===== src/rtl/b16_loom_bitser_feed_pkg.sv =====
// Shared constants, state encoding and helpers for the Loom bit-serial feed.
package b16_loom_pkg;

  localparam int unsigned LANES  = 16;
  localparam int unsigned ACT_W  = 16;
  localparam int unsigned WGT_W  = 16;
  localparam int unsigned PSUM_W = 20;
  localparam int unsigned PREC_W = 5;
  localparam int unsigned BIDX_W = 4;

  typedef enum logic [0:0] {
    IDLE = 1'b0,
    RUN  = 1'b1
  } state_e;

  // Plain-vector state constants for the FSM register
  localparam logic [0:0] ST_IDLE = IDLE;
  localparam logic [0:0] ST_RUN  = RUN;

  // Out-of-range precision (0 or above 16) runs at the full 16 bits
  function automatic logic [PREC_W-1:0] eff_prec(input logic [PREC_W-1:0] p);
    return ((p == '0) || (p > PREC_W'(16))) ? PREC_W'(16) : p;
  endfunction

endpackage


===== src/rtl/b16_loom_bitser_feed_if.sv =====
// Vector-in / bit-plane-out bus between upstream, the feed block and the accumulator.
interface b16_loom_bitser_feed_if;
  import b16_loom_pkg::*;

  logic                     in_valid;
  logic                     in_ready;
  logic [LANES*ACT_W-1:0]   act_flat;
  logic [LANES*WGT_W-1:0]   wgt_flat;
  logic [PREC_W-1:0]        prec;
  logic [PSUM_W-1:0]        psum;
  logic                     sign;
  logic                     sel;
  logic                     done;
  logic                     busy;

  modport slave (
    input  in_valid, act_flat, wgt_flat, prec,
    output in_ready, psum, sign, sel, done, busy
  );

  modport master (
    output in_valid, act_flat, wgt_flat, prec,
    input  in_ready, psum, sign, sel, done, busy
  );

endinterface


===== src/rtl/b16_loom_bitser_feed_psum_tree.sv =====
// Combinational AND-gate + adder tree: sum of activations whose plane bit is set.
module b16_loom_psum_tree
  import b16_loom_pkg::*;
(
  input  logic [LANES*ACT_W-1:0] i_act_flat,
  input  logic [LANES-1:0]       i_plane,
  output logic [PSUM_W-1:0]      o_sum_c
);

  // Gate each lane by its plane bit and accumulate zero-extended
  always_comb begin
    o_sum_c = '0;
    for (int i = 0; i < int'(LANES); i++) begin
      if (i_plane[i]) begin
        o_sum_c = o_sum_c + PSUM_W'(i_act_flat[i*ACT_W +: ACT_W]);
      end
    end
  end

endmodule


===== src/rtl/b16_loom_bitser_feed.sv =====
// Bit-serial weight feed for the Loom shift-accumulator: serializes weights
// MSB-first and presents one registered bit-plane partial sum per cycle.
// Optional macro LOOM_SIGNED_WGT_EN: two's-complement weights, sign flags the MSB plane.
module b16_loom_bitser_feed
  import b16_loom_pkg::*;
(
  input  logic                  clk,
  input  logic                  rst_n,
  b16_loom_bitser_feed_if.slave bus
);

  logic [0:0]             r_state,  w_state_nxt;
  logic [BIDX_W-1:0]      r_bidx,   w_bidx_nxt;
  logic [LANES*ACT_W-1:0] r_act,    w_act_nxt;
  logic [LANES*WGT_W-1:0] r_wgt,    w_wgt_nxt;
  logic                   w_accept;
  logic [LANES-1:0]       w_plane;
  logic [PSUM_W-1:0]      w_sum;

  logic [PSUM_W-1:0]      r_psum;
  logic                   r_sel;
  logic                   r_done;
  logic                   r_busy;
  logic                   r_in_ready;

  assign w_accept = bus.in_valid && r_in_ready;

  // FSM state and operand registers
  always_ff @(posedge clk or negedge rst_n) begin
    if (!rst_n) begin
      r_state <= ST_IDLE;
      r_bidx  <= '0;
      r_act   <= '0;
      r_wgt   <= '0;
    end else begin
      r_state <= w_state_nxt;
      r_bidx  <= w_bidx_nxt;
      r_act   <= w_act_nxt;
      r_wgt   <= w_wgt_nxt;
    end
  end

  // Next state: load on accept, otherwise walk the bit index down to zero
  always_comb begin
    w_state_nxt = r_state;
    w_bidx_nxt  = r_bidx;
    w_act_nxt   = r_act;
    w_wgt_nxt   = r_wgt;
    if (w_accept) begin
      w_state_nxt = ST_RUN;
      w_bidx_nxt  = BIDX_W'(eff_prec(bus.prec) - PREC_W'(1));
      w_act_nxt   = bus.act_flat;
      w_wgt_nxt   = bus.wgt_flat;
    end else if (r_state == ST_RUN) begin
      if (r_bidx == '0) begin
        w_state_nxt = ST_IDLE;
      end else begin
        w_bidx_nxt = r_bidx - BIDX_W'(1);
      end
    end
  end

  // Extract the bit plane for the upcoming cycle from the next-state weights
  for (genvar gi = 0; gi < int'(LANES); gi++) begin : g_plane
    logic [WGT_W-1:0] w_lane;
    assign w_lane      = w_wgt_nxt[gi*WGT_W +: WGT_W];
    assign w_plane[gi] = w_lane[w_bidx_nxt];
  end

  b16_loom_psum_tree u_tree (
    .i_act_flat (w_act_nxt),
    .i_plane    (w_plane),
    .o_sum_c    (w_sum)
  );

  // Registered accumulator controls; outputs lead the operand registers by nothing
  always_ff @(posedge clk or negedge rst_n) begin
    if (!rst_n) begin
      r_psum     <= '0;
      r_sel      <= 1'b0;
      r_done     <= 1'b0;
      r_busy     <= 1'b0;
      r_in_ready <= 1'b1;
    end else begin
      r_psum     <= (w_state_nxt == ST_RUN) ? w_sum : '0;
      r_sel      <= w_accept;
      r_done     <= (r_state == ST_RUN) && (r_bidx == '0);
      r_busy     <= (w_state_nxt == ST_RUN);
      r_in_ready <= (w_state_nxt == ST_IDLE) || (w_bidx_nxt == '0);
    end
  end

`ifdef LOOM_SIGNED_WGT_EN
  logic r_sign;

  // MSB plane of a two's-complement weight is subtracted
  always_ff @(posedge clk or negedge rst_n) begin
    if (!rst_n) begin
      r_sign <= 1'b0;
    end else begin
      r_sign <= w_accept;
    end
  end

  assign bus.sign = r_sign;
`else
  assign bus.sign = 1'b0;
`endif

  assign bus.psum     = r_psum;
  assign bus.sel      = r_sel;
  assign bus.done     = r_done;
  assign bus.busy     = r_busy;
  assign bus.in_ready = r_in_ready;

endmodule

===== src/flat_wrapper.sv =====
// flat-port wrapper written by rule: the top's interface ports become plain ports
module b16_loom_bitser_feed_flat import b16_loom_pkg::*;
  (clk, rst_n, bus_in_valid, bus_act_flat, bus_wgt_flat, bus_prec, bus_in_ready, bus_psum, bus_sign, bus_sel, bus_done, bus_busy);
  b16_loom_bitser_feed_if bus_i ();
  input  logic clk;
  input  logic rst_n;
  input wire logic [$bits(bus_i.in_valid)-1:0] bus_in_valid;
  input wire logic [$bits(bus_i.act_flat)-1:0] bus_act_flat;
  input wire logic [$bits(bus_i.wgt_flat)-1:0] bus_wgt_flat;
  input wire logic [$bits(bus_i.prec)-1:0] bus_prec;
  output wire logic [$bits(bus_i.in_ready)-1:0] bus_in_ready;
  output wire logic [$bits(bus_i.psum)-1:0] bus_psum;
  output wire logic [$bits(bus_i.sign)-1:0] bus_sign;
  output wire logic [$bits(bus_i.sel)-1:0] bus_sel;
  output wire logic [$bits(bus_i.done)-1:0] bus_done;
  output wire logic [$bits(bus_i.busy)-1:0] bus_busy;
  assign bus_i.in_valid = bus_in_valid;
  assign bus_i.act_flat = bus_act_flat;
  assign bus_i.wgt_flat = bus_wgt_flat;
  assign bus_i.prec = bus_prec;
  assign bus_in_ready = bus_i.in_ready;
  assign bus_psum = bus_i.psum;
  assign bus_sign = bus_i.sign;
  assign bus_sel = bus_i.sel;
  assign bus_done = bus_i.done;
  assign bus_busy = bus_i.busy;
  b16_loom_bitser_feed u_core (.clk(clk), .rst_n(rst_n), .bus(bus_i));
endmodule

===== config.mk =====
export PLATFORM = ihp-sg13g2
export DESIGN_NAME = b16_loom_bitser_feed_flat
export DESIGN_NICKNAME = d
export VERILOG_FILES = /design/src/rtl/b16_loom_bitser_feed_pkg.sv /design/src/rtl/b16_loom_bitser_feed_if.sv /design/src/rtl/b16_loom_bitser_feed_psum_tree.sv /design/src/rtl/b16_loom_bitser_feed.sv /design/src/flat_wrapper.sv
export SDC_FILE = /design/constraint.sdc
export NUM_CORES = 2
export LEC_CHECK = 0
export BUFFER_PORTS_ARGS = -buffer_cell sg13g2_buf_2
export CAP_MARGIN = 20
export CORE_MARGIN = 20
export CORE_UTILIZATION = 50
export CTS_CLUSTER_DIAMETER = 150
export DETAILED_ROUTE_END_ITERATION = 16
export GPL_TIMING_DRIVEN = 0
export PLACE_DENSITY = 0.78
export SETUP_SLACK_MARGIN = 0.3
export SLEW_MARGIN = 25
export SYNTH_ARGS = -nofsm -noshare
export SYNTH_HDL_FRONTEND = slang
export SYNTH_SLANG_ARGS = --single-unit

===== constraint.sdc =====
create_clock -name clk -period 28.3 [get_ports clk]
set_input_delay 4.245 -clock clk [delete_from_list [all_inputs] [get_ports clk]]
set_output_delay 4.245 -clock clk [all_outputs]
set_load 0.1 [all_outputs]

==> summary.txt <==
Run status
  • Status: complete, but fails checks
  • Failing checks: max-fanout violations

Clock network
  • # Post-CTS Setup Buffers: 0
  • CTS Buffer Depth: 3
  • Root buffer cell: buf_16
  • Clock transition at path regs: 0.03 ns
  • CTS HTree Levels: 4
  • CTS buffer count: 85
  • Hold bufs inserted after CTS: 0
  • CTS tree: done
  • Clk Latency, worst-skew pair: 0.39 ns
  • CTS Sinks: 540

Hold path
  • Hold Startpoint: u_core.r_wgt[28]$_DFF_PN0_
  • Hold EP: u_core.r_wgt[28]$_DFF_PN0_
  • WHS Path Cells: 2
  • Hold Path Class: flip-flop to flip-flop

Worst setup path
  • R2r worst-path depth: 95
  • Slowest CP cell: buf_1
  • CP max stage delay: 0.41 ns
  • CP Class: input pin to flip-flop
  • CP Launch Type: input pin
  • Worst setup path startpoint: bus_in_valid
  • RR Startpoint: u_core.bus.in_ready$_DFF_PN1_
  • Critical Path AT: 27.17 ns
  • CP most frequent cell: buf_1
  • Crit. End Element: flip-flop
  • Worst path required time: 28.57 ns
  • Critical path peak fanout: 8
  • Setup slack, reg-to-reg: 5.13 ns
  • R2r endpoint: u_core.bus.psum[17]$_DFF_PN0_

Floorplan
  • Starting Density: 50.8%
  • Die span in y: 451 um
  • Core Area: 0.166 mm2
  • Tap cells: 0
  • Top Ports: 545
  • FP Rows: 107
  • Chip width: 451 um
  • Die footprint: 0.203 mm2

Cells and area
  • P&R area growth vs syn: 14.0%
  • Most frequent cells in the layout: buf_2 (768), buf_1 (681), dfrbpq_1 (540)
  • Layout cell share with drive strength beyond 1: 16.9%
  • Final #Nets: 7248
  • Antenna Cells: 0
  • Commonest non-fill, non-tap cell in the layout: buf_2
  • Register area: 0.0265 mm2
  • Filler cell count: 8948
  • Multi-input gate area: 0.0490 mm2

Routing
  • Total wire length: 238000 um
  • Antenna-violating nets left: 0
  • Via count: 47255
  • # DRC: 0
  • Drt via density: 7.01
  • DRT iter0 DRCs: 3940
  • Drt first pass iters: 5
  • WL/cell: 35.3 um

Synthesis
  • Distinct cells, synth: 43
  • Synth area leader: dfrbpq_1
  • Seq cells post-synth: 540
  • Post-Syn Area: 0.0844 mm2
  • Sequential share of the synthesized area: 31.4%
  • Prevailing post-synth register cell: dfrbpq_1
  • Synth area leaders: dfrbpq_1 (31%), mux2_1 (12%), a21oi_1 (4.4%), nand2_1 (3.7%), mux4_1 (3.5%)
  • Post-synthesis net count: 6282
  • Yosys top cell area share: 31.4%
  • YS warnings: 1
  • Syn avg cell area: 14.6 um2
  • Gate Count Post-Synth: 5762

Timing
  • Final hold vios: 0
  • Max frequency: 37.2 MHz
  • Final worst-path cycle share: 95.1%
  • Fin. max-slew vios: 0
  • Rel. slew slack: 78.0%
  • Minimum clock period: 26.90 ns
  • Max-fanout violation count: 1
  • Setup TNS: 0 ns
  • RSZ-0062 raised after global routing: false
  • Final Skew: 0.0819 ns
  • Worst slew pin tran: 0.552 ns
  • Worst setup margin: 1.40 ns
  • # setup viols final: 0

Placed design
  • Port bufs: 541
  • Setup WS pre-CTS: -0.549 ns
  • DP Wirelength: 196000 um
  • RePlAce Congestion: 0.529

Global route
  • GRT Total Usage: 14.7%
  • First-pass GRT wire length: 344000 um
  • Vias in the first global route: 44664
  • Largest net degree at the start of global routing: 17
  • Initial antenna violation count: 1
  • Total grt overflow: 0

Job
  • Maxcap violations: 0
## kinds of logic (layout without fill, tap and decap cells)
group / Yosys count / after routing / share of synthesized area, %
AND/OR/NAND/NOR: 2288 / 2288 / 25.4
AO/OA/AOI/OAI: 1044 / 1044 / 12.8
buffers and inverters: 994 / 1972 / 10.6
multiplexers: 621 / 621 / 15.2
flip-flops: 540 / 540 / 31.4
XOR/XNOR: 274 / 274 / 4.71
other: 1 / 1 / 0.00860
## final cells by class
class / count / share of cell area (%)
Multi-Input combinational cell: 4227 / 51.0
Sequential cell: 540 / 27.5
Buffer: 741 / 7.79
Timing Repair Buffer: 879 / 7.67
Clock buffer: 98 / 4.60
Inverter: 253 / 1.48
Tie cell: 1 / 0.00755
Clock inverter: 1 / 0.00566
## worst max-delay path: cells and delay by family
family	cells	cell delay (ns)
buf+inv	85	21.29
mux	4	0.78
xor+xnor	1	0.14
compound gates	3	0.33
simple gates	3	0.24
## metrics by stage
stage | hold WS [ns] | instance area [um2] | utilization (%) | cells
floorplan | 0.263 | 84400 | - | 5762
global placement | 0.278 | 89300 | 53.8 | 6303
detailed placement | 0.280 | 91700 | 55.3 | 6641
CTS | 0.289 | 96200 | 57.9 | 6740
global route | 0.312 | 96200 | 57.9 | 6740
finish | 0.291 | 96200 | 57.9 | 6740
## cells in the mapped netlist, drive strengths merged (72+ instances only)
cell,instances
nor3,225
xor2,72
and2,248
dfrbpq,540
nor4,143
nand3,256
nand4,144
nand2b,77
nand2,438
a221oi,123
mux4,77
mux2,544
nor2,402
a21oi,429
o21ai,294
xnor2,202
a21o,129
buf,741
inv,253
and4,73
## layer usage
metal	track usage (%)	vias up	wire length, um	part of all wire [%]
Metal1	-	22610	-	-
Metal2	34.9	22201	112000	47
Metal3	23.6	2373	107000	45
Metal4	1.19	71	18100	7.6
Metal5	0.0266	-	564	0.24
## sequential cells by signal, indices dropped and copies added, names as in the netlist
register,cells
u_core.bus.in_ready,1
u_core.r_wgt,256
u_core.bus.psum,20
u_core.r_act,256
u_core.r_state,1
u_core.bus.done,1
u_core.r_bidx,4
u_core.bus.sel,1
## worst max path at each step
stage,end,cells past startpoint
2_1_floorplan,u_core.bus.psum[19]$_DFF_PN0_,80
3_5_place_dp,u_core.bus.psum[17]$_DFF_PN0_,96
6_report,u_core.bus.psum[17]$_DFF_PN0_,96
4_1_cts,u_core.bus.psum[17]$_DFF_PN0_,96
5_1_grt,u_core.bus.psum[17]$_DFF_PN0_,96
3_3_place_gp,u_core.bus.psum[18]$_DFF_PN0_,55
## repair_timing
| action | CTS | global route |
|---|---|---|
| resized for setup | 2 | 5 |
| pin swaps | 0 | 0 |
| gates cloned | 0 | 0 |
| endpoints found under the setup margin | 12 | 65 |
Power is not shown: default switching activity piles up to over one toggle a cycle in this logic, so the estimate is an artifact.
